This run uses the IHP SG13G2 PDK with a modified .lib file. The gates' delay, capacitance and power values were changed, so the results differ from those of the original IHP SG13G2. The other PDK files (.lef, .gds, wire RC) are unchanged.

**src/rtl/cla_addsub_16bit_pkg.sv**
```systemverilog
// cla_addsub_16bit_pkg: shared width and saturation constants for the CLA add/sub path.
package cla_addsub_16bit_pkg;
    localparam int DATA_W = 16;
    localparam logic [DATA_W-1:0] SAT_POS = 16'h7FFF;
    localparam logic [DATA_W-1:0] SAT_NEG = 16'h8000;
endpackage

```
**src/rtl/cla_addsub_16bit_cla_4bit.sv**
```systemverilog
// cla_4bit: 4-bit carry-lookahead slice producing sum bits plus group generate/propagate.
module cla_4bit (
    input  logic [3:0] a,
    input  logic [3:0] b,
    input  logic       cin,
    output logic [3:0] s,
    output logic       G,
    output logic       P
);
    logic [3:0] g, p, c;
    always_comb begin
        g = a & b;
        p = a ^ b;
        c[0] = cin;
        c[1] = g[0] | (p[0] & cin);
        c[2] = g[1] | (p[1] & g[0]) | (p[1] & p[0] & cin);
        c[3] = g[2] | (p[2] & g[1]) | (p[2] & p[1] & g[0]) | (p[2] & p[1] & p[0] & cin);
        s = p ^ c;
        G = g[3] | (p[3] & g[2]) | (p[3] & p[2] & g[1]) | (p[3] & p[2] & p[1] & g[0]);
        P = &p;
    end
endmodule

```
**src/rtl/cla_addsub_16bit.sv**
```systemverilog
// cla_addsub_16bit: registered 16-bit signed saturating add/sub on a two-level CLA with N/Z/V/cout flags.
module cla_addsub_16bit
    import cla_addsub_16bit_pkg::*;
#(
    parameter int WIDTH = DATA_W
) (
    input  logic             clk,
    input  logic             rst,
    input  logic [WIDTH-1:0] a,
    input  logic [WIDTH-1:0] b,
    input  logic             sub,
    output logic [WIDTH-1:0] sum,
    output logic             cout,
    output logic             N,
    output logic             Z,
    output logic             V
);
    logic [WIDTH-1:0] b_eff, r, sat;
    logic [3:0] gg, gp;
    logic [4:0] c;
    logic ovf;
    assign b_eff = b ^ {WIDTH{sub}};
    genvar i;
    generate
        for (i = 0; i < 4; i++) begin : g_slice
            cla_4bit u_cla (
                .a  (a[4*i+3:4*i]),
                .b  (b_eff[4*i+3:4*i]),
                .cin(c[i]),
                .s  (r[4*i+3:4*i]),
                .G  (gg[i]),
                .P  (gp[i])
            );
        end
    endgenerate
    // Second-level lookahead: every group carry is a flat function of c[0], no slice-to-slice ripple.
    always_comb begin
        c[0] = sub;
        c[1] = gg[0] | (gp[0] & c[0]);
        c[2] = gg[1] | (gp[1] & gg[0]) | (gp[1] & gp[0] & c[0]);
        c[3] = gg[2] | (gp[2] & gg[1]) | (gp[2] & gp[1] & gg[0]) | (gp[2] & gp[1] & gp[0] & c[0]);
        c[4] = gg[3] | (gp[3] & gg[2]) | (gp[3] & gp[2] & gg[1]) | (gp[3] & gp[2] & gp[1] & gg[0])
             | (gp[3] & gp[2] & gp[1] & gp[0] & c[0]);
        ovf = (a[WIDTH-1] == b_eff[WIDTH-1]) && (r[WIDTH-1] != a[WIDTH-1]);
        sat = ovf ? (a[WIDTH-1] ? SAT_NEG : SAT_POS) : r;
    end
    always_ff @(posedge clk) begin
        if (rst) begin
            sum  <= '0;
            cout <= 1'b0;
            N    <= 1'b0;
            Z    <= 1'b0;
            V    <= 1'b0;
        end else begin
            sum  <= sat;
            cout <= c[4];
            N    <= sat[WIDTH-1];
            Z    <= (sat == '0);
            V    <= ovf;
        end
    end
endmodule

```
**config.mk**
```make
export PLATFORM = ihp-sg13g2
export DESIGN_NAME = cla_addsub_16bit
export DESIGN_NICKNAME = d
export VERILOG_FILES = /design/src/rtl/cla_addsub_16bit_pkg.sv /design/src/rtl/cla_addsub_16bit_cla_4bit.sv /design/src/rtl/cla_addsub_16bit.sv
export SDC_FILE = /design/constraint.sdc
export NUM_CORES = 1
export LEC_CHECK = 0
export BUFFER_PORTS_ARGS = -buffer_cell sg13g2_buf_2
export CAP_MARGIN = 5
export CORE_UTILIZATION = 60
export DETAILED_ROUTE_END_ITERATION = 12
export GPL_ROUTABILITY_DRIVEN = 0
export LIB_FILES = /design/modified/sg13g2_stdcell_typ_1p20V_25C.lib
export PLACE_DENSITY = 0.88
export RECOVER_POWER = 50
export SLEW_MARGIN = 40
export SYNTH_ARGS = -nofsm -noshare
export SYNTH_HDL_FRONTEND = slang
export SYNTH_HIERARCHICAL = 1
export SYNTH_SLANG_ARGS = --single-unit
```
**constraint.sdc**
```tcl
create_clock -name clk -period 10.63 [get_ports clk]
set_input_delay 0.5315 -clock clk [delete_from_list [all_inputs] [get_ports clk]]
set_output_delay 0.5315 -clock clk [all_outputs]
set_load 0.05 [all_outputs]
```
**ihp-sg13g2_excerpts/config.mk**
```make
# Some lines of ihp-sg13g2/config.mk
# A value set with ?= is a default, which the design's own settings replace.
export DONT_USE_CELLS += \
sg13g2_lgcp_1 \
sg13g2_sighold \
sg13g2_slgcp_1 \
sg13g2_dfrbp_2
export MIN_ROUTING_LAYER    ?= Metal2
export MAX_ROUTING_LAYER    ?= Metal5
```
**ihp-sg13g2_excerpts/tech.lef**
```lef
# Some lines of ihp-sg13g2/lef/sg13g2_tech.lef
LAYER Metal1
  TYPE ROUTING ;
  DIRECTION HORIZONTAL ;
  PITCH 0.42 ;
  WIDTH 0.16 ;
END Metal1
LAYER Metal2
  TYPE ROUTING ;
  DIRECTION VERTICAL ;
  PITCH 0.48 ;
  WIDTH 0.20 ;
END Metal2
LAYER Metal3
  TYPE ROUTING ;
  DIRECTION HORIZONTAL ;
  PITCH 0.42 ;
  WIDTH 0.20 ;
END Metal3
LAYER Metal4
  TYPE ROUTING ;
  DIRECTION VERTICAL ;
  PITCH 0.48 ;
  WIDTH 0.20 ;
END Metal4
LAYER Metal5
  TYPE ROUTING ;
  DIRECTION HORIZONTAL ;
  PITCH 0.42 ;
  WIDTH 0.20 ;
END Metal5
# Some lines of ihp-sg13g2/lef/sg13g2_stdcell.lef
SITE CoreSite
  CLASS CORE ;
  SIZE 0.48 BY 3.78 ;
END CoreSite
```
**ihp-sg13g2_excerpts/setRC.tcl**
```tcl
# Some lines of ihp-sg13g2/setRC.tcl
# Resistance in kohm and capacitance in pF, per um of wire. Final timing uses extracted values instead.
set_layer_rc -layer Metal2 -resistance 2.53519E-03 -capacitance 1.69121E-04
set_layer_rc -layer Metal3 -resistance 1.54329E-03 -capacitance 1.82832E-04
set_layer_rc -layer Metal4 -resistance 6.31424E-04 -capacitance 1.66454E-04
set_layer_rc -layer Metal5 -resistance 6.84051E-04 -capacitance 8.57431E-05
set_wire_rc -signal -resistance 2.07259E-03 -capacitance 1.73072E-04
set_wire_rc -clock -resistance 2.48603E-03 -capacitance 1.44812E-04
```
**ihp-sg13g2_excerpts/modified/cells.lib**
```liberty
/* Modified .lib (not the original IHP SG13G2 values) */
/* An excerpt, not the whole library; the values are the modified ones that the flow read. It holds,
   for a selection of cell families, the type with the most instances after synthesis of the first
   run. It also covers part of the worst setup path after layout of the first run. Delay tables are
   given for some arcs of that path, cut to the rows and columns near its slews and loads. Of an
   arc's conditions, only those that set its delay on the path are kept. The other tables are
   samples, cut to their first index points. Other cells, attributes and tables are omitted. */
/* /design/modified/sg13g2_stdcell_typ_1p20V_25C.lib (modified) */
library (sg13g2_stdcell_typ_1p20V_25C) {
  delay_model : table_lookup;
  capacitive_load_unit (1,pf);
  leakage_power_unit : "1pW";
  time_unit : "1ns";
  voltage_unit : "1V";
  nom_voltage : 1.2;
  power_lut_template (POWER_7x7ds1) {
    variable_1 : input_transition_time;
    variable_2 : total_output_net_capacitance;
  }
  lu_table_template (TIMING_DELAY_7x7ds1) {
    variable_1 : input_net_transition;
    variable_2 : total_output_net_capacitance;
  }
  power_lut_template (passive_POWER_7x1ds1) {
    variable_1 : input_transition_time;
  }
  cell (sg13g2_a21o_1) {
    area : 12.7008;
    pin (X) {
      direction : "output";
      function : "((A1*A2)+B1)";
      max_capacitance : 0.3;
      timing () {
        related_pin : "B1";
        timing_sense : positive_unate;
        timing_type : combinational;
        when : "(A1 * !A2)";
        cell_rise (TIMING_DELAY_7x7ds1) {
          index_1 ("0.0186, 0.0966, 0.174");
          index_2 ("0.001, 0.0234");
          values ( \
            "0.0766962, 0.172814", \
            "0.126075, 0.224456", \
            "0.15689, 0.258654" \
          );
        }
      }
    }
    pin (A1) {
      direction : "input";
      capacitance : 0.00236429;
      rise_capacitance : 0.00235768;
      fall_capacitance : 0.00237092;
    }
    pin (A2) {
      direction : "input";
      capacitance : 0.00244239;
      rise_capacitance : 0.00248071;
      fall_capacitance : 0.00240405;
    }
    pin (B1) {
      direction : "input";
      capacitance : 0.00228952;
      rise_capacitance : 0.00234549;
      fall_capacitance : 0.00223356;
    }
  }
  cell (sg13g2_a21oi_1) {
    area : 9.072;
    cell_leakage_power : 74.41;
    pin (Y) {
      direction : "output";
      function : "!((A1*A2)+B1)";
      max_capacitance : 0.3;
      internal_power () {
        related_pin : "B1";
        rise_power (POWER_7x7ds1) {
          index_1 ("0.0186, 0.0966");
          index_2 ("0.001, 0.0234, 0.039");
          values ( \
            "0.00185202, 0.00222153, 0.00218744", \
            "0.00180293, 0.00201601, 0.00205567" \
          );
        }
      }
    }
    pin (A1) {
      direction : "input";
      capacitance : 0.00262211;
      rise_capacitance : 0.00259775;
      fall_capacitance : 0.00264647;
    }
    pin (A2) {
      direction : "input";
      capacitance : 0.00265306;
      rise_capacitance : 0.00269336;
      fall_capacitance : 0.00261275;
    }
    pin (B1) {
      direction : "input";
      capacitance : 0.00250411;
      rise_capacitance : 0.00256546;
      fall_capacitance : 0.00244278;
    }
  }
  cell (sg13g2_and4_1) {
    area : 14.5152;
    cell_leakage_power : 88.1072;
    pin (X) {
      direction : "output";
      function : "(A*B*C*D)";
      max_capacitance : 0.3;
      timing () {
        related_pin : "B";
        timing_sense : positive_unate;
        timing_type : combinational;
        cell_fall (TIMING_DELAY_7x7ds1) {
          index_1 ("0.0186, 0.0966, 0.174");
          index_2 ("0.001, 0.0234");
          values ( \
            "0.100779, 0.184988", \
            "0.155535, 0.241234", \
            "0.19192, 0.280107" \
          );
        }
      }
    }
    pin (A) {
      direction : "input";
      capacitance : 0.00213279;
      rise_capacitance : 0.00212076;
      fall_capacitance : 0.00214483;
    }
    pin (B) {
      direction : "input";
      capacitance : 0.00224621;
      rise_capacitance : 0.00227723;
      fall_capacitance : 0.00221518;
    }
    pin (C) {
      direction : "input";
      capacitance : 0.00224207;
      rise_capacitance : 0.00228147;
      fall_capacitance : 0.00220267;
    }
    pin (D) {
      direction : "input";
      capacitance : 0.00224924;
      rise_capacitance : 0.00229713;
      fall_capacitance : 0.00220133;
    }
  }
  cell (sg13g2_buf_1) {
    area : 7.2576;
    cell_leakage_power : 95.9758;
    pin (X) {
      direction : "output";
      function : "A";
      max_capacitance : 0.3;
      timing () {
        related_pin : "A";
        timing_sense : positive_unate;
        timing_type : combinational;
        cell_fall (TIMING_DELAY_7x7ds1) {
          index_1 ("0.0966, 0.174, 0.3294");
          index_2 ("0.0234, 0.039");
          values ( \
            "0.201833, 0.251461", \
            "0.232119, 0.281901", \
            "0.276316, 0.325964" \
          );
        }
      }
    }
    pin (A) {
      direction : "input";
      capacitance : 0.00235393;
      rise_capacitance : 0.00238444;
      fall_capacitance : 0.00232341;
    }
  }
  cell (sg13g2_dfrbpq_1) {
    area : 48.9888;
    cell_leakage_power : 510.516;
    pin (Q) {
      direction : "output";
      function : "IQ";
      max_capacitance : 0.3;
      timing () {
        related_pin : "CLK";
        timing_sense : non_unate;
        timing_type : rising_edge;
        cell_rise (TIMING_DELAY_7x7ds1) {
          index_1 ("0.0186, 0.0966");
          index_2 ("0.001, 0.0234, 0.039");
          values ( \
            "0.146933, 0.208263, 0.24898", \
            "0.18225, 0.24412, 0.284946" \
          );
        }
      }
    }
    pin (CLK) {
      direction : "input";
      capacitance : 0.00282507;
      rise_capacitance : 0.00302874;
      fall_capacitance : 0.00258746;
      internal_power () {
        rise_power (passive_POWER_7x1ds1) {
          index_1 ("0.0186, 0.0966");
          values ( \
            "0.00784323, 0.00756895" \
          );
        }
      }
    }
    pin (D) {
      direction : "input";
      capacitance : 0.00144801;
      rise_capacitance : 0.00143772;
      fall_capacitance : 0.00145831;
    }
    pin (RESET_B) {
      direction : "input";
      capacitance : 0.00518839;
      rise_capacitance : 0.00519852;
      fall_capacitance : 0.00517995;
    }
    ff (IQ,IQN) {
      clear : "RESET_B'";
      clocked_on : "CLK";
      next_state : "D";
    }
  }
  cell (sg13g2_inv_1) {
    area : 5.4432;
    cell_leakage_power : 63.0032;
    pin (Y) {
      direction : "output";
      function : "!(A)";
      max_capacitance : 0.3;
      timing () {
        related_pin : "A";
        timing_sense : negative_unate;
        timing_type : combinational;
        cell_rise (TIMING_DELAY_7x7ds1) {
          index_1 ("0.0966, 0.174");
          index_2 ("0.001, 0.0234");
          values ( \
            "0.0398334, 0.127379", \
            "0.0494593, 0.16103" \
          );
        }
      }
    }
    pin (A) {
      direction : "input";
      capacitance : 0.00249468;
      rise_capacitance : 0.0025397;
      fall_capacitance : 0.00244967;
    }
  }
  cell (sg13g2_mux2_1) {
    area : 18.144;
    cell_leakage_power : 189.681;
    pin (X) {
      direction : "output";
      function : "(!S*A0)+(S*A1)";
      max_capacitance : 0.3;
      timing () {
        related_pin : "S";
        timing_sense : negative_unate;
        timing_type : combinational;
        when : "(A0 * !A1)";
        cell_fall (TIMING_DELAY_7x7ds1) {
          index_1 ("0.174, 0.3294, 0.6408");
          index_2 ("0.001, 0.0234");
          values ( \
            "0.330485, 0.443152", \
            "0.382667, 0.495495", \
            "0.458993, 0.571862" \
          );
        }
      }
    }
    pin (A0) {
      direction : "input";
      capacitance : 0.00297519;
      rise_capacitance : 0.00302062;
      fall_capacitance : 0.00292975;
    }
    pin (A1) {
      direction : "input";
      capacitance : 0.00308653;
      rise_capacitance : 0.00313178;
      fall_capacitance : 0.00304128;
    }
    pin (S) {
      direction : "input";
      capacitance : 0.00540383;
      rise_capacitance : 0.00545335;
      fall_capacitance : 0.00535431;
    }
  }
  cell (sg13g2_nand2b_1) {
    area : 9.072;
    pin (Y) {
      direction : "output";
      function : "!(!A_N*B)";
      max_capacitance : 0.3;
      timing () {
        related_pin : "A_N";
        timing_sense : positive_unate;
        timing_type : combinational;
        cell_rise (TIMING_DELAY_7x7ds1) {
          index_1 ("0.0966, 0.174");
          index_2 ("0.001, 0.0234");
          values ( \
            "0.0965484, 0.171178", \
            "0.120317, 0.195629" \
          );
        }
      }
    }
    pin (A_N) {
      direction : "input";
      capacitance : 0.00192827;
      rise_capacitance : 0.00195401;
      fall_capacitance : 0.00190254;
    }
    pin (B) {
      direction : "input";
      capacitance : 0.00260182;
      rise_capacitance : 0.00270359;
      fall_capacitance : 0.00250005;
    }
  }
  cell (sg13g2_nand3_1) {
    area : 9.072;
    cell_leakage_power : 101.134;
    pin (Y) {
      direction : "output";
      function : "!(A*B*C)";
      max_capacitance : 0.3;
    }
    pin (A) {
      direction : "input";
      capacitance : 0.0024766;
      rise_capacitance : 0.00250754;
      fall_capacitance : 0.00244567;
    }
    pin (B) {
      direction : "input";
      capacitance : 0.00258816;
      rise_capacitance : 0.00267882;
      fall_capacitance : 0.0024975;
    }
    pin (C) {
      direction : "input";
      capacitance : 0.00256209;
      rise_capacitance : 0.00266621;
      fall_capacitance : 0.00245796;
    }
  }
  cell (sg13g2_nor2_1) {
    area : 7.2576;
    cell_leakage_power : 55.5587;
    pin (Y) {
      direction : "output";
      function : "!(A+B)";
      max_capacitance : 0.3;
    }
    pin (A) {
      direction : "input";
      capacitance : 0.0031319;
      rise_capacitance : 0.00310255;
      fall_capacitance : 0.00316126;
    }
    pin (B) {
      direction : "input";
      capacitance : 0.00300663;
      rise_capacitance : 0.00308255;
      fall_capacitance : 0.0029307;
    }
  }
  cell (sg13g2_nor3_2) {
    area : 16.3296;
    pin (Y) {
      direction : "output";
      function : "!(A+B+C)";
      max_capacitance : 0.6;
      timing () {
        related_pin : "C";
        timing_sense : negative_unate;
        timing_type : combinational;
        cell_rise (TIMING_DELAY_7x7ds1) {
          index_1 ("0.0186, 0.0966, 0.174");
          index_2 ("0.001, 0.0468, 0.078");
          values ( \
            "0.0648171, 0.354936, 0.547063", \
            "0.0973384, 0.395975, 0.589105", \
            "0.117308, 0.438827, 0.631877" \
          );
        }
      }
    }
    pin (A) {
      direction : "input";
      capacitance : 0.00593248;
      rise_capacitance : 0.00586473;
      fall_capacitance : 0.00600023;
    }
    pin (B) {
      direction : "input";
      capacitance : 0.00592435;
      rise_capacitance : 0.00592265;
      fall_capacitance : 0.00592604;
    }
    pin (C) {
      direction : "input";
      capacitance : 0.00573901;
      rise_capacitance : 0.00591544;
      fall_capacitance : 0.00556256;
    }
  }
  cell (sg13g2_o21ai_1) {
    area : 9.072;
    cell_leakage_power : 108.91;
    pin (Y) {
      direction : "output";
      function : "!((A1+A2)*B1)";
      max_capacitance : 0.3;
      timing () {
        related_pin : "A2";
        timing_sense : negative_unate;
        timing_type : combinational;
        cell_rise (TIMING_DELAY_7x7ds1) {
          index_1 ("0.0186, 0.0966, 0.174");
          index_2 ("0.001, 0.0234, 0.039");
          values ( \
            "0.0584838, 0.216364, 0.323736", \
            "0.0878974, 0.251992, 0.359716", \
            "0.108542, 0.286795, 0.394957" \
          );
        }
      }
    }
    pin (A1) {
      direction : "input";
      capacitance : 0.00374242;
      rise_capacitance : 0.00384524;
      fall_capacitance : 0.0036396;
    }
    pin (A2) {
      direction : "input";
      capacitance : 0.00370807;
      rise_capacitance : 0.00391557;
      fall_capacitance : 0.00350056;
    }
    pin (B1) {
      direction : "input";
      capacitance : 0.00356269;
      rise_capacitance : 0.00366258;
      fall_capacitance : 0.0034628;
    }
  }
  cell (sg13g2_tiehi) {
    area : 7.2576;
    cell_leakage_power : 39.4849;
    pin (L_HI) {
      direction : "output";
      function : "1";
    }
  }
  cell (sg13g2_xnor2_1) {
    area : 14.5152;
    cell_leakage_power : 192.819;
    pin (Y) {
      direction : "output";
      function : "!(A^B)";
      max_capacitance : 0.3;
      internal_power () {
        related_pin : "B";
        rise_power (POWER_7x7ds1) {
          index_1 ("0.0186, 0.0966, 0.174");
          index_2 ("0.001, 0.0234, 0.039");
          values ( \
            "0.00890922, 0.00887219, 0.00867007", \
            "0.00853157, 0.00870813, 0.00866523", \
            "0.00853782, 0.00872375, 0.00866216" \
          );
        }
      }
    }
    pin (A) {
      direction : "input";
      capacitance : 0.00489096;
      rise_capacitance : 0.00491983;
      fall_capacitance : 0.00486208;
    }
    pin (B) {
      direction : "input";
      capacitance : 0.00442683;
      rise_capacitance : 0.00444536;
      fall_capacitance : 0.0044083;
    }
  }
  cell (sg13g2_xor2_1) {
    area : 14.5152;
    pin (X) {
      direction : "output";
      function : "(A^B)";
      max_capacitance : 0.3;
      timing () {
        related_pin : "A";
        timing_sense : positive_unate;
        timing_type : combinational;
        when : "!B";
        cell_rise (TIMING_DELAY_7x7ds1) {
          index_1 ("0.174, 0.3294, 0.6408");
          index_2 ("0.001, 0.0234, 0.039");
          values ( \
            "0.177704, 0.353922, 0.474283", \
            "0.226544, 0.401794, 0.521845", \
            "0.296347, 0.473875, 0.593639" \
          );
        }
      }
    }
    pin (A) {
      direction : "input";
      capacitance : 0.00499838;
      rise_capacitance : 0.00505788;
      fall_capacitance : 0.00493889;
    }
    pin (B) {
      direction : "input";
      capacitance : 0.00446798;
      rise_capacitance : 0.00453859;
      fall_capacitance : 0.00439737;
    }
  }
}
```
(results with the modified .lib)
Use of the excerpt's cells after synthesis of the first run:

Cells by type
* a21oi_1: number 50, total area 453.6 sq um
* nor2_1: number 33, total area 239.5 sq um
* xnor2_1: number 25, total area 362.9 sq um
* dfrbpq_1: number 19, total area 930.8 sq um
* xor2_1: number 19, total area 275.8 sq um
* o21ai_1: number 15, total area 136.1 sq um
* inv_1: number 15, total area 81.6 sq um
* nand3_1: number 14, total area 127.0 sq um
* nand2b_1: number 13, total area 117.9 sq um
* mux2_1: number 5, total area 90.7 sq um
* nor3_2: number 4, total area 65.3 sq um
* and4_1: number 4, total area 58.1 sq um
* buf_1: number 4, total area 29.0 sq um
* a21o_1: number 2, total area 25.4 sq um
* tiehi: number 1, total area 7.3 sq um
* other types (12): number 39, total area 424.5 sq um
* all cells: number 262, total area 3425.5 sq um

Slew, load and delay along the final worst setup path of the first run:

Loads are pin plus wire capacitance. Wire resistance can move a delay away from a plain table lookup.

* path kind: input-to-reg
* arrival at the input port: 0.5315 ns

Arc by arc
* buf_2: timing arc A->X, edge in and out rise->rise, input wire delay 0.0000 ns, slew at the input 0.0001 ns, load capacitance 0.0473 pF, cell delay 0.1671 ns, output arrival 0.6986 ns
* buf_1: timing arc A->X, edge in and out rise->rise, input wire delay 0.0002 ns, slew at the input 0.1461 ns, load capacitance 0.0349 pF, cell delay 0.2766 ns, output arrival 0.9755 ns
* xor2_1: timing arc A->X, edge in and out rise->rise, input wire delay 0.0001 ns, slew at the input 0.2100 ns, load capacitance 0.0183 pF, cell delay 0.3246 ns, output arrival 1.3002 ns
* a21oi_1: timing arc A2->Y, edge in and out rise->fall, input wire delay 0.0001 ns, slew at the input 0.2484 ns, load capacitance 0.0025 pF, cell delay 0.1638 ns, output arrival 1.4642 ns
* nand2b_1: timing arc A_N->Y, edge in and out fall->fall, input wire delay 0.0000 ns, slew at the input 0.0926 ns, load capacitance 0.0048 pF, cell delay 0.1237 ns, output arrival 1.5879 ns
* a221oi_1: timing arc B2->Y, edge in and out fall->rise, input wire delay 0.0000 ns, slew at the input 0.0556 ns, load capacitance 0.0040 pF, cell delay 0.2150 ns, output arrival 1.8030 ns
* nand2b_1: timing arc A_N->Y, edge in and out rise->rise, input wire delay 0.0001 ns, slew at the input 0.1736 ns, load capacitance 0.0074 pF, cell delay 0.1418 ns, output arrival 1.9448 ns
* a21o_1: timing arc B1->X, edge in and out rise->rise, input wire delay 0.0001 ns, slew at the input 0.0636 ns, load capacitance 0.0214 pF, cell delay 0.1939 ns, output arrival 2.1389 ns
* a21oi_1: timing arc A2->Y, edge in and out rise->fall, input wire delay 0.0002 ns, slew at the input 0.1465 ns, load capacitance 0.0081 pF, cell delay 0.1744 ns, output arrival 2.3135 ns
* inv_1: timing arc A->Y, edge in and out fall->rise, input wire delay 0.0001 ns, slew at the input 0.1380 ns, load capacitance 0.0198 pF, cell delay 0.1292 ns, output arrival 2.4428 ns
* a21o_1: timing arc A2->X, edge in and out rise->rise, input wire delay 0.0001 ns, slew at the input 0.1118 ns, load capacitance 0.0175 pF, cell delay 0.2538 ns, output arrival 2.6967 ns
* a21oi_2: timing arc A2->Y, edge in and out rise->fall, input wire delay 0.0002 ns, slew at the input 0.1261 ns, load capacitance 0.0112 pF, cell delay 0.1456 ns, output arrival 2.8425 ns
* nor3_2: timing arc C->Y, edge in and out fall->rise, input wire delay 0.0001 ns, slew at the input 0.1195 ns, load capacitance 0.0157 pF, cell delay 0.2010 ns, output arrival 3.0435 ns
* mux2_1: timing arc S->X, edge in and out rise->fall, input wire delay 0.0001 ns, slew at the input 0.1952 ns, load capacitance 0.0030 pF, cell delay 0.3476 ns, output arrival 3.3912 ns
* and4_1: timing arc B->X, edge in and out fall->fall, input wire delay 0.0000 ns, slew at the input 0.0635 ns, load capacitance 0.0216 pF, cell delay 0.2104 ns, output arrival 3.6016 ns
* nand2b_1: timing arc A_N->Y, edge in and out fall->fall, input wire delay 0.0002 ns, slew at the input 0.1166 ns, load capacitance 0.0292 pF, cell delay 0.2490 ns, output arrival 3.8508 ns
* buf_1: timing arc A->X, edge in and out fall->fall, input wire delay 0.0002 ns, slew at the input 0.2009 ns, load capacitance 0.0267 pF, cell delay 0.2502 ns, output arrival 4.1012 ns
* o21ai_1: timing arc A2->Y, edge in and out fall->rise, input wire delay 0.0004 ns, slew at the input 0.1284 ns, load capacitance 0.0048 pF, cell delay 0.1253 ns, output arrival 4.2269 ns
* a21oi_1: timing arc A2->Y, edge in and out rise->fall, input wire delay 0.0000 ns, slew at the input 0.0969 ns, load capacitance 0.0052 pF, cell delay 0.1331 ns, output arrival 4.3600 ns

* data arrival time: 4.3600 ns
* data required time: 10.7665 ns
* path slack: 6.4064 ns

(results with the modified .lib)
==> results of run 1 <==
cells in the mapped netlist (all sizes together):
cell and count:
nand2 11, tiehi 1, nor4 7, mux2 5
xor2 19, nand2b 13, inv 15, buf 7
o21ai 15, and4 4, nor2 33, nand3b 4
and2 1, a21o 2, nor2b 2, nand3 14
nor3 6, a21oi 54, xnor2 25, a221oi 4
dfrbpq 19, a22oi 1
layer usage:
layer / wire length [um] / vias up / global-route usage (%)
Metal1: - / 1066 / -
Metal3: 2550 / 40 / 9.98
Metal2: 3890 / 808 / 21.9
Metal5: 0 / - / 0
Metal4: 177 / 0 / 0
cells by family (layout without fill, tap and decap cells):
logic type,Yosys count,after routing,synth area share (%)
other,1,19,0.212
and+or+nand+nor,95,95,25.2
xor gates and xnor gates,44,44,18.6
AOI/OAI and AO/OA,76,76,21.7
muxes,5,5,2.65
buffers and inverters,22,87,4.45
DFF,19,19,27.2
registers in the layout, indices dropped and copies added (netlist names):
signal / cells
sum: 16
cout: 1
V: 1
Z: 1
worst max-delay path by stage:
stage	start	end	slack, ns	cells past startpoint
after floorplan	sub	sum[0]$_SDFF_PP0_	6.79	16
after global placement	sub	sum[11]$_SDFF_PP0_	6.41	19
after detailed placement	sub	sum[0]$_SDFF_PP0_	6.18	19
after CTS	sub	sum[0]$_SDFF_PP0_	6.45	19
after global routing	sub	sum[0]$_SDFF_PP0_	6.07	19
final	sub	sum[0]$_SDFF_PP0_	6.41	19
power by group through the flow:
stage	clock (mW)	sequential [mW]	combinational, mW
3_5_place_dp	0	0.0829	0.113
2_1_floorplan	0	0.103	0.0617
3_3_place_gp	0	0.0825	0.111
4_1_cts	0.0356	0.0819	0.113
5_1_grt	0.0382	0.0823	0.121
6_report	0.0348	0.0815	0.111
layout make-up:
cell class                 count  area, um2  share of cell area [%]
tie                           19        138                    3.36
sequential                    19        931                    22.6
clock buffer                   6       81.6                    1.99
multi-input combinational    220       2340                    56.8
timing repair buffer          66        543                    13.2
inverter                      15       81.6                    1.99
worst max-delay path, delay by kind of cell:
kind | cells | cell delay, ns
multiplexers | 1 | 0.35
XOR/XNOR | 1 | 0.32
buffers and inverters | 4 | 0.83
AND/OR/NAND/NOR | 5 | 0.92
AO/OA/AOI/OAI | 8 | 1.40
cells in the final DEF (no fill, tap or decap), types with 7 or more instances in the layout:
| master | netlist | routed |
|---|---|---|
| sg13g2_a21oi_1 | 50 | 50 |
| sg13g2_buf_1 | 4 | 31 |
| sg13g2_buf_2 | 2 | 36 |
| sg13g2_dfrbpq_1 | 19 | 19 |
| sg13g2_inv_1 | 15 | 15 |
| sg13g2_nand2_1 | 10 | 10 |
| sg13g2_nand2b_1 | 13 | 13 |
| sg13g2_nand3_1 | 14 | 14 |
| sg13g2_nor2_1 | 33 | 33 |
| sg13g2_nor4_1 | 7 | 7 |
| sg13g2_o21ai_1 | 15 | 15 |
| sg13g2_tiehi | 1 | 19 |
| sg13g2_xnor2_1 | 25 | 25 |
| sg13g2_xor2_1 | 19 | 19 |
==> impl_results.html, run 1 <==
<table>
<tr><th>Metric</th><th>Value</th></tr>
<tr><th colspan="2">Outcome</th></tr>
<tr><td>Status</td><td>completed</td></tr>
<tr><th colspan="2">Clock tree</th></tr>
<tr><td>Number of hold buffers added after cts</td><td>0</td></tr>
<tr><td>Number of buffers between clock root and the deepest sink</td><td>2</td></tr>
<tr><td>H-Tree Depth</td><td>2</td></tr>
<tr><td>Clock transition time at the flip-flop clock pins of the worst setup and hold paths</td><td>approximately 0.050 ns</td></tr>
<tr><td>Resize count post-CTS</td><td>0</td></tr>
<tr><td>Post-CTS repair timing setup buffer count</td><td>0</td></tr>
<tr><td>Root buf cell</td><td>sg13g2_buf_4</td></tr>
<tr><td>Clock tree from TritonCTS</td><td>built</td></tr>
<tr><td>Clock sink count</td><td>19</td></tr>
<tr><td>Number of buffers created by CTS</td><td>5</td></tr>
<tr><th colspan="2">Cells and area</th></tr>
<tr><td>Share of post-route cells with drive strength above 1</td><td>between 10% and 20%</td></tr>
<tr><td>Final-stage net count</td><td>around 380</td></tr>
<tr><td>Final antenna diode count</td><td>0</td></tr>
<tr><td>Core utilization of the finished layout</td><td>approximately 76%</td></tr>
<tr><td>Total of fill cells in the finished design</td><td>about 280</td></tr>
<tr><td>Post-route cell area</td><td>just over 4000 um2</td></tr>
<tr><td>Layout overhead on the synthesized area</td><td>20.0%</td></tr>
<tr><td>Final instance count without filler cells</td><td>345</td></tr>
<tr><th colspan="2">Run</th></tr>
<tr><td>Number of maximum-capacitance constraint violations</td><td>0</td></tr>
<tr><th colspan="2">STA</th></tr>
<tr><td>Maximum clock frequency</td><td>between 200 and 250 MHz</td></tr>
<tr><td>Measured slew at the worst slew-check pin</td><td>around 0.43 ns</td></tr>
<tr><td>Setup Total Neg Slack</td><td>0 ns</td></tr>
<tr><td>Minimum setup slack in the final design</td><td>~6.4 ns</td></tr>
<tr><td>Worst Hold Slack</td><td>roughly 0.51 ns</td></tr>
<tr><td>Min Tclk post-route</td><td>~4.2 ns</td></tr>
<tr><td>Number of setup violations in the final report</td><td>0</td></tr>
<tr><td>Max-slew violations</td><td>0</td></tr>
<tr><td>Count of final hold-check violations</td><td>0</td></tr>
<tr><td>RSZ-0062 raised after global routing</td><td>no</td></tr>
<tr><td>Relative slew slack</td><td>~83%</td></tr>
<tr><td>Max-fanout violation count</td><td>0</td></tr>
<tr><td>Part of the cycle the worst path needs</td><td>just under 40%</td></tr>
<tr><th colspan="2">Power</th></tr>
<tr><td>Power consumption</td><td>between 0.2 and 0.25 mW</td></tr>
<tr><td>Ratio of total power to cell area</td><td>approximately 55 nW/um2</td></tr>
<tr><td>Clock power frac</td><td>between 10% and 20%</td></tr>
<tr><td>Net switching share of the total power</td><td>a little under two fifths</td></tr>
<tr><td>Leakage power total</td><td>about 76 nW</td></tr>
<tr><td>Power share of the sequential group</td><td>approximately 36%</td></tr>
<tr><td>Cell-internal power</td><td>about 0.14 mW</td></tr>
<tr><td>Power spent charging and discharging nets</td><td>0.0859 mW</td></tr>
<tr><td>IR drop worst, VDD</td><td>between 0.3 and 0.4 mV</td></tr>
<tr><td>Part of the total power dissipated in combinational logic</td><td>about half</td></tr>
<tr><th colspan="2">Synth</th></tr>
<tr><td>Cell count after synthesis</td><td>about 260</td></tr>
<tr><td>Avg Inst Size Synth</td><td>~13 um2</td></tr>
<tr><td>Yosys warning count</td><td>7</td></tr>
<tr><td>Cell Area, Synth</td><td>3430 um2</td></tr>
<tr><td>Top cells by area in the synthesized netlist</td><td>sg13g2_dfrbpq_1 (27%), sg13g2_a21oi_1 (13%), sg13g2_xnor2_1 (11%)</td></tr>
<tr><td>Share of synthesized area occupied by flip-flops and latches</td><td>between 20 and 30%</td></tr>
<tr><td>Area share of the leading cell type in the synthesized netlist</td><td>a little over a quarter</td></tr>
<tr><td>Distinct cells, synth</td><td>27</td></tr>
<tr><td>Largest area contributor in the netlist</td><td>sg13g2_dfrbpq_1</td></tr>
<tr><td>Synth Register Bits</td><td>19</td></tr>
<tr><th colspan="2">Drt</th></tr>
<tr><td>Wire length after detailed routing</td><td>between 6000 and 7000 um</td></tr>
<tr><td>Routed vias/inst</td><td>about 5.5</td></tr>
<tr><td>Antenna Violating Nets Remaining</td><td>0</td></tr>
<tr><td>Count of TritonRoute iterations in the first routing pass</td><td>4</td></tr>
<tr><td>Overall via count from detail_route</td><td>1914</td></tr>
<tr><td>Initial DRC Count</td><td>between 100 and 150</td></tr>
<tr><td>Detailed-route DRC error count</td><td>0</td></tr>
<tr><td>Routed wire per std cell</td><td>around 19 um</td></tr>
<tr><th colspan="2">Setup path</th></tr>
<tr><td>Worst path cell trace</td><td>buf_2 -&gt; buf_1 -&gt; xor2_1 -&gt; a21oi_1 -&gt; nand2b_1 -&gt; a221oi_1 -&gt; nand2b_1 -&gt; a21o_1 -&gt; a21oi_1 -&gt; inv_1 -&gt; a21o_1 -&gt; a21oi_2 -&gt; nor3_2 -&gt; mux2_1 -&gt; and4_1 -&gt; nand2b_1 -&gt; buf_1 -&gt; o21ai_1 -&gt; a21oi_1</td></tr>
<tr><td>Crit Path Category</td><td>input pin to register</td></tr>
<tr><td>Kind of capture point of the worst setup path</td><td>register</td></tr>
<tr><td>Worst setup SP type</td><td>input pin</td></tr>
<tr><td>Delay of the slowest cell on the worst path</td><td>around 0.35 ns</td></tr>
<tr><td>Top fanout value on the critical path</td><td>8</td></tr>
<tr><td>Critical Path Slowest Stage Cell</td><td>sg13g2_mux2_1</td></tr>
<tr><td>Required time at the endpoint of the critical path</td><td>between 10 and 15 ns</td></tr>
<tr><td>Worst endpoint data arrival time</td><td>4.36 ns</td></tr>
<tr><th colspan="2">Floorplan</th></tr>
<tr><td>Die width</td><td>111 um</td></tr>
<tr><td>Height of the die</td><td>111 um</td></tr>
<tr><td>Number of placement rows</td><td>19</td></tr>
<tr><td>Die Area</td><td>approximately 12000 um2</td></tr>
<tr><td>Core Area</td><td>approximately 5400 um2</td></tr>
<tr><td>Number of placed I/O pins</td><td>55</td></tr>
<tr><td>Initial core utilization</td><td>a little under two thirds</td></tr>
<tr><td>Tap cell instance count</td><td>0</td></tr>
<tr><th colspan="2">Global route</th></tr>
<tr><td>First-pass GRT wire length</td><td>10900 um</td></tr>
<tr><td>Pin count of the biggest net entering global routing</td><td>9</td></tr>
<tr><td>Initial antenna violation count</td><td>0</td></tr>
<tr><td>Via count of the first global-routing pass</td><td>1897</td></tr>
<tr><td>GRT overflow</td><td>0</td></tr>
<tr><td>Overall global routing resource usage</td><td>7.57%</td></tr>
<tr><th colspan="2">Worst hold path</th></tr>
<tr><td>Type of the worst min-delay path</td><td>input pin to register</td></tr>
<tr><td>Hold Path Origin</td><td>rst</td></tr>
<tr><td>Hold Path Depth</td><td>2</td></tr>
<tr><td>Worst-case hold path end point</td><td>sum[15]$_SDFF_PP0_</td></tr>
<tr><th colspan="2">Place</th></tr>
<tr><td>Area after detailed placement</td><td>approximately 4100 um2</td></tr>
<tr><td>Detailed placement HPWL</td><td>about 5600 um</td></tr>
<tr><td>Port-buffer cells</td><td>54</td></tr>
<tr><td>Post-place setup slack</td><td>just over 6 ns</td></tr>
<tr><td>Number of cells in the design after placement</td><td>339</td></tr>
</table>
(Power assumes the default switching activity.)
==> inputs of run 2 (changes only) <==
Settings changed: ABC_AREA set to 1, CORE_UTILIZATION 60 to 50, PLACE_DENSITY 0.88 to 0.78.
Clock period 10.63 ns to 3.7 ns, I/O delays scaled along.
(results with the modified .lib)
==> run 2 against run 1 <==
Design area rose by 0.40%. Clock-buffer cell count did not move. Via count shrank 9.4%. Non-clock buffer count fell by 4. Highest routed layer unchanged. Worst setup slack lost 5.5 ns. Largest cell class unchanged. Synthesized cell count rose by 21%. First-iteration DRC count shrank 67%.
==> impl_results.html, run 2 <==
<table>
<tr><th>Metric</th><th>Value</th></tr>
<tr><th colspan="2">Setup path</th></tr>
<tr><td>CP dominant cell by count</td><td>sg13g2_nand2_1</td></tr>
<tr><td>Worst endpoint data arrival time</td><td>3.00 ns (was 4.36 ns)</td></tr>
<tr><td>Top fanout value on the critical path</td><td>8 (unchanged)</td></tr>
<tr><td>Delay of the slowest cell on the worst path</td><td>0.28 ns (was 0.35 ns)</td></tr>
<tr><td>Worst setup SP type</td><td>input pin (unchanged)</td></tr>
<tr><td>Critical Path Slowest Stage Cell</td><td>sg13g2_buf_1 (was sg13g2_mux2_1)</td></tr>
<tr><td>Required time at the endpoint of the critical path</td><td>3.86 ns (was 10.77 ns)</td></tr>
<tr><td>Crit Path Category</td><td>input pin to register (unchanged)</td></tr>
<tr><td>Kind of capture point of the worst setup path</td><td>register (unchanged)</td></tr>
<tr><th colspan="2">Synth</th></tr>
<tr><td>Top cells by area in the synthesized netlist</td><td>sg13g2_dfrbpq_1 (27%), sg13g2_nand2_1 (15%), sg13g2_nand2_2 (12%) (was sg13g2_dfrbpq_1 (27%), sg13g2_a21oi_1 (13%), sg13g2_xnor2_1 (11%))</td></tr>
<tr><td>Distinct cells, synth</td><td>22 (was 27)</td></tr>
<tr><td>Cell Area, Synth</td><td>3510 um2 (was 3430 um2)</td></tr>
<tr><td>Share of synthesized area occupied by flip-flops and latches</td><td>26.5% (was 27.2%)</td></tr>
<tr><td>Avg Inst Size Synth</td><td>11.1 um2 (was 13.1 um2)</td></tr>
<tr><td>Synth Flop Type</td><td>sg13g2_dfrbpq_1 (unchanged)</td></tr>
<tr><td>Yosys warning count</td><td>7 (unchanged)</td></tr>
<tr><td>Area share of the leading cell type in the synthesized netlist</td><td>26.5% (was 27.2%)</td></tr>
<tr><td>Cell count after synthesis</td><td>316 (was 262)</td></tr>
<tr><td>Synth Register Bits</td><td>19 (unchanged)</td></tr>
<tr><td>Most instantiated library cell after synthesis</td><td>sg13g2_nand2_1 (was sg13g2_a21oi_1)</td></tr>
<tr><td>Most common library cells after synthesis</td><td>sg13g2_nand2_1 (73), sg13g2_inv_1 (68), sg13g2_nand2_2 (40) (was sg13g2_a21oi_1 (50), sg13g2_nor2_1 (33), sg13g2_xnor2_1 (25))</td></tr>
<tr><td>Largest area contributor in the netlist</td><td>sg13g2_dfrbpq_1 (unchanged)</td></tr>
<tr><th colspan="2">Cells and area</th></tr>
<tr><td>Total of fill cells in the finished design</td><td>408 (was 275)</td></tr>
<tr><td>Final-stage net count</td><td>432 (was 381)</td></tr>
<tr><td>Share of post-route cells with drive strength above 1</td><td>26.0% (was 14.5%)</td></tr>
<tr><td>Layout overhead on the synthesized area</td><td>17.6% (was 20.0%)</td></tr>
<tr><td>Final antenna diode count</td><td>0 (unchanged)</td></tr>
<tr><td>Max reg flops</td><td>16 (unchanged)</td></tr>
<tr><td>Most frequent standard cell in the layout excluding fill and tap cells</td><td>sg13g2_nand2_1 (was sg13g2_a21oi_1)</td></tr>
<tr><td>Core utilization of the finished layout</td><td>62.6% (was 76.4%)</td></tr>
<tr><td>Commonest cells after routing, fill and taps aside</td><td>sg13g2_nand2_1 (73), sg13g2_inv_1 (68), sg13g2_nand2_2 (40) (was sg13g2_a21oi_1 (50), sg13g2_buf_2 (36), sg13g2_nor2_1 (33))</td></tr>
<tr><td>Footprint of the flip-flops and latches</td><td>931 um2 (unchanged)</td></tr>
<tr><td>Area of combinational cells with multiple inputs</td><td>1990 um2 (was 2340 um2)</td></tr>
<tr><td>Top register by number of flip-flops</td><td>sum (unchanged)</td></tr>
<tr><th colspan="2">STA</th></tr>
<tr><td>Relative slew slack</td><td>87.2% (was 82.9%)</td></tr>
<tr><td>Max-fanout violation count</td><td>0 (unchanged)</td></tr>
<tr><td>Min Tclk post-route</td><td>~2.8 ns</td></tr>
<tr><td>Maximum clock frequency</td><td>approximately 350 MHz</td></tr>
<tr><td>Max-slew violations</td><td>0 (unchanged)</td></tr>
<tr><td>Part of the cycle the worst path needs</td><td>76.7%</td></tr>
<tr><td>RSZ-0062 raised after global routing</td><td>no (unchanged)</td></tr>
<tr><td>Count of final hold-check violations</td><td>0 (unchanged)</td></tr>
<tr><td>Number of setup violations in the final report</td><td>0 (unchanged)</td></tr>
<tr><td>Setup Total Neg Slack</td><td>0 ns (unchanged)</td></tr>
<tr><td>Measured slew at the worst slew-check pin</td><td>0.322 ns (was 0.428 ns)</td></tr>
<tr><th colspan="2">Global route</th></tr>
<tr><td>Via count of the first global-routing pass</td><td>1832 (was 1897)</td></tr>
<tr><td>Initial antenna violation count</td><td>0 (unchanged)</td></tr>
<tr><td>Pin count of the biggest net entering global routing</td><td>9 (unchanged)</td></tr>
<tr><td>Overall global routing resource usage</td><td>5.53% (was 7.57%)</td></tr>
<tr><td>GRT overflow</td><td>0 (unchanged)</td></tr>
<tr><td>First-pass GRT wire length</td><td>9170 um (was 10900 um)</td></tr>
<tr><th colspan="2">Power</th></tr>
<tr><td>Leakage power total</td><td>130 nW (was 76.4 nW)</td></tr>
<tr><td>IR drop worst, VDD</td><td>1.65 mV (was 0.397 mV)</td></tr>
<tr><td>Ratio of total power to cell area</td><td>144 nW/um2 (was 55.3 nW/um2)</td></tr>
<tr><th colspan="2">Place</th></tr>
<tr><td>Port-buffer cells</td><td>54 (unchanged)</td></tr>
<tr><td>Detailed placement HPWL</td><td>4930 um (was 5620 um)</td></tr>
<tr><th colspan="2">Drt</th></tr>
<tr><td>Wire length after detailed routing</td><td>5480 um (was 6620 um)</td></tr>
<tr><td>Count of TritonRoute iterations in the first routing pass</td><td>4 (unchanged)</td></tr>
<tr><td>Antenna Violating Nets Remaining</td><td>0 (unchanged)</td></tr>
<tr><td>Detailed-route DRC error count</td><td>0 (unchanged)</td></tr>
<tr><td>Routed wire per std cell</td><td>13.8 um (was 19.2 um)</td></tr>
<tr><td>Initial DRC Count</td><td>49 (was 149)</td></tr>
<tr><td>Overall via count from detail_route</td><td>1735 (was 1914)</td></tr>
<tr><td>Routed vias/inst</td><td>4.38 (was 5.55)</td></tr>
<tr><th colspan="2">Clock tree</th></tr>
<tr><td>Resize count post-CTS</td><td>0 (unchanged)</td></tr>
<tr><td>Number of buffers created by CTS</td><td>5 (unchanged)</td></tr>
<tr><td>Clock sink count</td><td>19 (unchanged)</td></tr>
<tr><td>Clock transition time at the flip-flop clock pins of the worst setup and hold paths</td><td>0.05 ns (about the same)</td></tr>
<tr><td>Number of hold buffers added after cts</td><td>0 (unchanged)</td></tr>
<tr><td>Number of buffers between clock root and the deepest sink</td><td>2 (unchanged)</td></tr>
<tr><td>H-Tree Depth</td><td>2 (unchanged)</td></tr>
<tr><td>Post-CTS repair timing setup buffer count</td><td>0 (unchanged)</td></tr>
<tr><td>Root buf cell</td><td>sg13g2_buf_4 (unchanged)</td></tr>
<tr><td>Clock tree from TritonCTS</td><td>built (unchanged)</td></tr>
<tr><th colspan="2">Floorplan</th></tr>
<tr><td>Number of placed I/O pins</td><td>55 (unchanged)</td></tr>
<tr><td>Die width</td><td>119 um (was 111 um)</td></tr>
<tr><td>Number of placement rows</td><td>21 (was 19)</td></tr>
<tr><td>Tap cell instance count</td><td>0 (unchanged)</td></tr>
<tr><td>Core Area</td><td>6590 um2 (was 5380 um2)</td></tr>
<tr><td>Height of the die</td><td>119 um (was 111 um)</td></tr>
<tr><td>Initial core utilization</td><td>53.2% (was 63.7%)</td></tr>
<tr><td>Die Area</td><td>14100 um2 (was 12200 um2)</td></tr>
<tr><th colspan="2">Outcome</th></tr>
<tr><td>Status</td><td>completed (unchanged)</td></tr>
<tr><th colspan="2">Worst hold path</th></tr>
<tr><td>Type of the worst min-delay path</td><td>input pin to register (unchanged)</td></tr>
<tr><th colspan="2">Run</th></tr>
<tr><td>Number of maximum-capacitance constraint violations</td><td>0 (unchanged)</td></tr>
</table>
-- run 2: area by class of cell --
| type | count | share of cell area (%) |
|---|---|---|
| inverters | 82 | 11.5 |
| multi-input cells | 208 | 48.2 |
| tie cells | 19 | 3.34 |
| repair buffers | 62 | 12.4 |
| flip-flops and latches | 19 | 22.6 |
| clock buffers | 6 | 1.98 |
-- run 2: routing by layer --
metal   share of wire (%)  track usage [%]  vias up  wire, um
Metal5                  0                0        -         0
Metal4               0.11                0        0         6
Metal3                 44             9.31        6      2440
Metal2                 55             13.3      658      3040
Metal1                  -                -     1071         -
-- run 2: kinds of logic (layout without fill, tap and decap cells) --
logic type / after synthesis / in the layout / share of synthesized area, %
buffers and inverters: 88 / 150 / 16.6
other: 1 / 19 / 0.207
DFF: 19 / 19 / 26.5
AOI/OAI and AO/OA: 39 / 39 / 11.2
and+or+nand+nor: 146 / 146 / 35.9
xor gates and xnor gates: 23 / 23 / 9.52
-- run 2: critical path: cells and delay by family --
family                 cells  cell delay [ns]
XOR/XNOR                   1             0.27
AND/OR/NAND/NOR           22             1.53
AO/OA/AOI/OAI              1             0.14
buffers and inverters      8             0.86
-- run 2: path summary, 6_finish.rpt --
path              startpoint                 to  slack (ns)  cells past startpoint
hold / removal           rst  sum[9]$_SDFF_PP0_        0.18                      3
setup / recovery         sub       Z$_SDFF_PP0_        0.86                     32
-- run 2: power by group --
group          internal [mW]  switching (mW)
Clock                 0.0594          0.0414
Sequential             0.222         0.00340
Combinational          0.101           0.168
-- run 2: metrics by stage --
step,cell area (um2),cells,setup slack [ns],power (mW),hold WS (ns)
floorplan,3640,334,1.23,0.443,0.310
global placement,4080,390,0.703,0.504,0.453
detailed placement,4080,390,0.598,0.507,0.454
CTS,4160,396,0.876,0.610,0.165
global route,4130,396,0.455,0.640,0.171
finish,4130,396,0.861,0.596,0.175
==> inputs of run 3 (changes only) <==
Settings changed: CORE_UTILIZATION 50 to 56, PLACE_DENSITY 0.78 to 0.83.
Clock period 3.7 ns to 2.7 ns, I/O delays scaled along.
(results with the modified .lib)
==> run 3 against run 2 <==
Via count increased by 6.0%. Clock power rose by 37%. Flip-flop and latch count unchanged. Sequential share of layout area down 0.72 points. Sequential power is 37% higher. Non-clock buffer count grew 9. Global-route usage increased by 0.77 points. Wire length grew 7.6%. Critical endpoint unchanged. Largest cell class unchanged. Highest routed layer unchanged.
==> impl_results.html, run 3 (same netlist as run 2, synthesis figures left out) <==
<table>
<tr><th>Metric</th><th>Value</th></tr>
<tr><th colspan="2">Place</th></tr>
<tr><td>Area after detailed placement</td><td>4100 um2 (was 4080 um2)</td></tr>
<tr><td>Detailed placement HPWL</td><td>5160 um (was 4930 um)</td></tr>
<tr><td>Port-buffer cells</td><td>54 (unchanged)</td></tr>
<tr><td>Post-place setup slack</td><td>-0.168 ns (was 0.598 ns)</td></tr>
<tr><th colspan="2">Drt</th></tr>
<tr><td>Antenna Violating Nets Remaining</td><td>0 (unchanged)</td></tr>
<tr><td>Overall via count from detail_route</td><td>1839 (was 1735)</td></tr>
<tr><td>Initial DRC Count</td><td>71 (was 49)</td></tr>
<tr><td>Detailed-route DRC error count</td><td>0 (unchanged)</td></tr>
<tr><td>Wire length after detailed routing</td><td>5900 um (was 5480 um)</td></tr>
<tr><td>Count of TritonRoute iterations in the first routing pass</td><td>4 (unchanged)</td></tr>
<tr><td>Routed wire per std cell</td><td>14.6 um (was 13.8 um)</td></tr>
<tr><td>Routed vias/inst</td><td>4.54 (was 4.38)</td></tr>
<tr><th colspan="2">Global route</th></tr>
<tr><td>First-pass GRT wire length</td><td>9650 um (was 9170 um)</td></tr>
<tr><td>GRT overflow</td><td>0 (unchanged)</td></tr>
<tr><td>Initial antenna violation count</td><td>0 (unchanged)</td></tr>
<tr><td>Pin count of the biggest net entering global routing</td><td>9 (unchanged)</td></tr>
<tr><td>Overall global routing resource usage</td><td>6.31% (was 5.53%)</td></tr>
<tr><td>Via count of the first global-routing pass</td><td>1872 (was 1832)</td></tr>
<tr><th colspan="2">Cells and area</th></tr>
<tr><td>Max reg flops</td><td>16 (unchanged)</td></tr>
<tr><td>Final antenna diode count</td><td>0 (unchanged)</td></tr>
<tr><td>Post-route cell area</td><td>4260 um2 (was 4130 um2)</td></tr>
<tr><td>Total of fill cells in the finished design</td><td>324 (was 408)</td></tr>
<tr><td>Commonest cells after routing, fill and taps aside</td><td>sg13g2_nand2_1 (73), sg13g2_inv_1 (68), sg13g2_nand2_2 (40) (unchanged)</td></tr>
<tr><td>Share of post-route cells with drive strength above 1</td><td>26.4% (was 26.0%)</td></tr>
<tr><td>Layout overhead on the synthesized area</td><td>21.5% (was 17.6%)</td></tr>
<tr><td>Most frequent standard cell in the layout excluding fill and tap cells</td><td>sg13g2_nand2_1 (unchanged)</td></tr>
<tr><td>Final-stage net count</td><td>441 (was 432)</td></tr>
<tr><td>Top register by number of flip-flops</td><td>sum (unchanged)</td></tr>
<tr><th colspan="2">STA</th></tr>
<tr><td>Min Tclk post-route</td><td>between 2 and 2.5 ns</td></tr>
<tr><td>Measured slew at the worst slew-check pin</td><td>0.324 ns (was 0.322 ns)</td></tr>
<tr><td>Minimum setup slack in the final design</td><td>0.263 ns (was 0.861 ns)</td></tr>
<tr><td>Part of the cycle the worst path needs</td><td>90.3%</td></tr>
<tr><td>Relative slew slack</td><td>87.1% (was 87.2%)</td></tr>
<tr><td>Max-slew violations</td><td>0 (unchanged)</td></tr>
<tr><td>Maximum clock frequency</td><td>~410 MHz</td></tr>
<tr><td>Worst Hold Slack</td><td>0.144 ns (was 0.175 ns)</td></tr>
<tr><td>Max-fanout violation count</td><td>0 (unchanged)</td></tr>
<tr><td>Count of final hold-check violations</td><td>0 (unchanged)</td></tr>
<tr><td>Number of setup violations in the final report</td><td>0 (unchanged)</td></tr>
<tr><th colspan="2">Floorplan</th></tr>
<tr><td>Die Area</td><td>13000 um2 (was 14100 um2)</td></tr>
<tr><td>Initial core utilization</td><td>58.9% (was 53.2%)</td></tr>
<tr><td>Height of the die</td><td>114 um (was 119 um)</td></tr>
<tr><td>Core Area</td><td>5950 um2 (was 6590 um2)</td></tr>
<tr><td>Tap cell instance count</td><td>0 (unchanged)</td></tr>
<tr><td>Number of placed I/O pins</td><td>55 (unchanged)</td></tr>
<tr><td>Die width</td><td>114 um (was 119 um)</td></tr>
<tr><td>Number of placement rows</td><td>20 (was 21)</td></tr>
<tr><th colspan="2">Outcome</th></tr>
<tr><td>Status</td><td>completed (unchanged)</td></tr>
<tr><th colspan="2">Clock tree</th></tr>
<tr><td>Clock sink count</td><td>19 (unchanged)</td></tr>
<tr><td>Clock transition time at the flip-flop clock pins of the worst setup and hold paths</td><td>0.05 ns (about the same)</td></tr>
<tr><td>H-Tree Depth</td><td>2 (unchanged)</td></tr>
<tr><td>Number of buffers between clock root and the deepest sink</td><td>2 (unchanged)</td></tr>
<tr><td>Root buf cell</td><td>sg13g2_buf_4 (unchanged)</td></tr>
<tr><td>Number of buffers created by CTS</td><td>5 (unchanged)</td></tr>
<tr><td>Clock tree from TritonCTS</td><td>built (unchanged)</td></tr>
<tr><th colspan="2">Worst hold path</th></tr>
<tr><td>Hold Path Origin</td><td>rst (unchanged)</td></tr>
<tr><td>Worst-case hold path end point</td><td>sum[9]$_SDFF_PP0_ (unchanged)</td></tr>
<tr><td>Type of the worst min-delay path</td><td>input pin to register (unchanged)</td></tr>
<tr><td>Hold Path Depth</td><td>3 (unchanged)</td></tr>
<tr><th colspan="2">Power</th></tr>
<tr><td>Cell-internal power</td><td>0.535 mW (was 0.383 mW)</td></tr>
<tr><td>Ratio of total power to cell area</td><td>195 nW/um2 (was 144 nW/um2)</td></tr>
<tr><td>Leakage power total</td><td>103 nW (was 130 nW)</td></tr>
<tr><td>Net switching share of the total power</td><td>35.7% (about the same)</td></tr>
<tr><td>Clock power frac</td><td>16.6% (was 16.9%)</td></tr>
<tr><td>Part of the total power dissipated in combinational logic</td><td>46.2% (was 45.2%)</td></tr>
<tr><td>IR drop worst, VDD</td><td>1.34 mV (was 1.65 mV)</td></tr>
<tr><td>Power spent charging and discharging nets</td><td>0.297 mW (was 0.213 mW)</td></tr>
<tr><td>Power share of the sequential group</td><td>37.2% (was 37.9%)</td></tr>
<tr><th colspan="2">Setup path</th></tr>
<tr><td>Required time at the endpoint of the critical path</td><td>2.85 ns (was 3.86 ns)</td></tr>
<tr><td>Worst setup SP type</td><td>input pin (unchanged)</td></tr>
<tr><td>Delay of the slowest cell on the worst path</td><td>0.16 ns (was 0.28 ns)</td></tr>
<tr><td>Top fanout value on the critical path</td><td>7 (was 8)</td></tr>
<tr><td>CP dominant cell by count</td><td>sg13g2_nand2_1 (unchanged)</td></tr>
<tr><td>Kind of capture point of the worst setup path</td><td>register (unchanged)</td></tr>
<tr><td>Worst endpoint data arrival time</td><td>2.59 ns (was 3.00 ns)</td></tr>
<tr><td>Crit Path Category</td><td>input pin to register (unchanged)</td></tr>
<tr><td>Critical Path Slowest Stage Cell</td><td>sg13g2_buf_8 (was sg13g2_buf_1)</td></tr>
<tr><th colspan="2">Run</th></tr>
<tr><td>Number of maximum-capacitance constraint violations</td><td>0 (unchanged)</td></tr>
</table>
run 3: layout make-up:
| type | instances | area [um2] | area share [%] |
|---|---|---|---|
| clock buffer | 6 | 81.6 | 1.92 |
| inverter | 82 | 475 | 11.2 |
| multi-input combinational | 208 | 1990 | 46.6 |
| sequential | 19 | 931 | 21.8 |
| tie | 19 | 138 | 3.24 |
| timing repair buffer | 71 | 650 | 15.2 |
run 3: worst max-delay path by stage:
stage | from | endpoint | cells after the start
after floorplan | sub | sum[8]$_SDFF_PP0_ | 27
after global placement | sub | Z$_SDFF_PP0_ | 29
after detailed placement | sub | Z$_SDFF_PP0_ | 29
after CTS | sub | Z$_SDFF_PP0_ | 29
after global routing | sub | Z$_SDFF_PP0_ | 29
final | sub | Z$_SDFF_PP0_ | 30
run 3: power groups by stage:
stage	clock network, mW	registers, mW	logic, mW
5_1_grt	0.153	0.312	0.427
2_1_floorplan	0	0.380	0.227
3_3_place_gp	0	0.314	0.375
3_5_place_dp	0	0.315	0.383
6_report	0.138	0.310	0.384
4_1_cts	0.143	0.311	0.384
run 3: routing by layer:
| layer | track usage [%] | vias to the layer above | wire length [um] |
|---|---|---|---|
| Metal4 | 0 | 0 | 74 |
| Metal1 | - | 1090 | - |
| Metal2 | 16.0 | 730 | 3360 |
| Metal5 | 0 | - | 0 |
| Metal3 | 9.98 | 19 | 2460 |
run 3: stage by stage:
stage	util, %	instances	total power, mW	TNS, ns
after floorplan	-	334	0.607	0
after global placement	68.8	391	0.689	0
after detailed placement	68.8	391	0.698	-0.410
after CTS	70.2	397	0.838	0
after global routing	71.6	405	0.892	-0.0103
final	71.6	405	0.832	0
run 3: repair_timing:
| action | CTS | global route |
|---|---|---|
| setup buffers | 0 | 8 |
| resized for setup | 0 | 6 |
| endpoints found under the setup margin | 0 | 12 |
| endpoints found under the hold margin | 0 | 0 |
| hold buffers | 0 | 0 |
run 3: critical path, delay by kind of cell:
family | cells | cell delay [ns]
xor gates and xnor gates | 1 | 0.14
and+or+nand+nor | 20 | 1.45
buffers and inverters | 8 | 0.73
AOI/OAI and AO/OA | 1 | 0.14
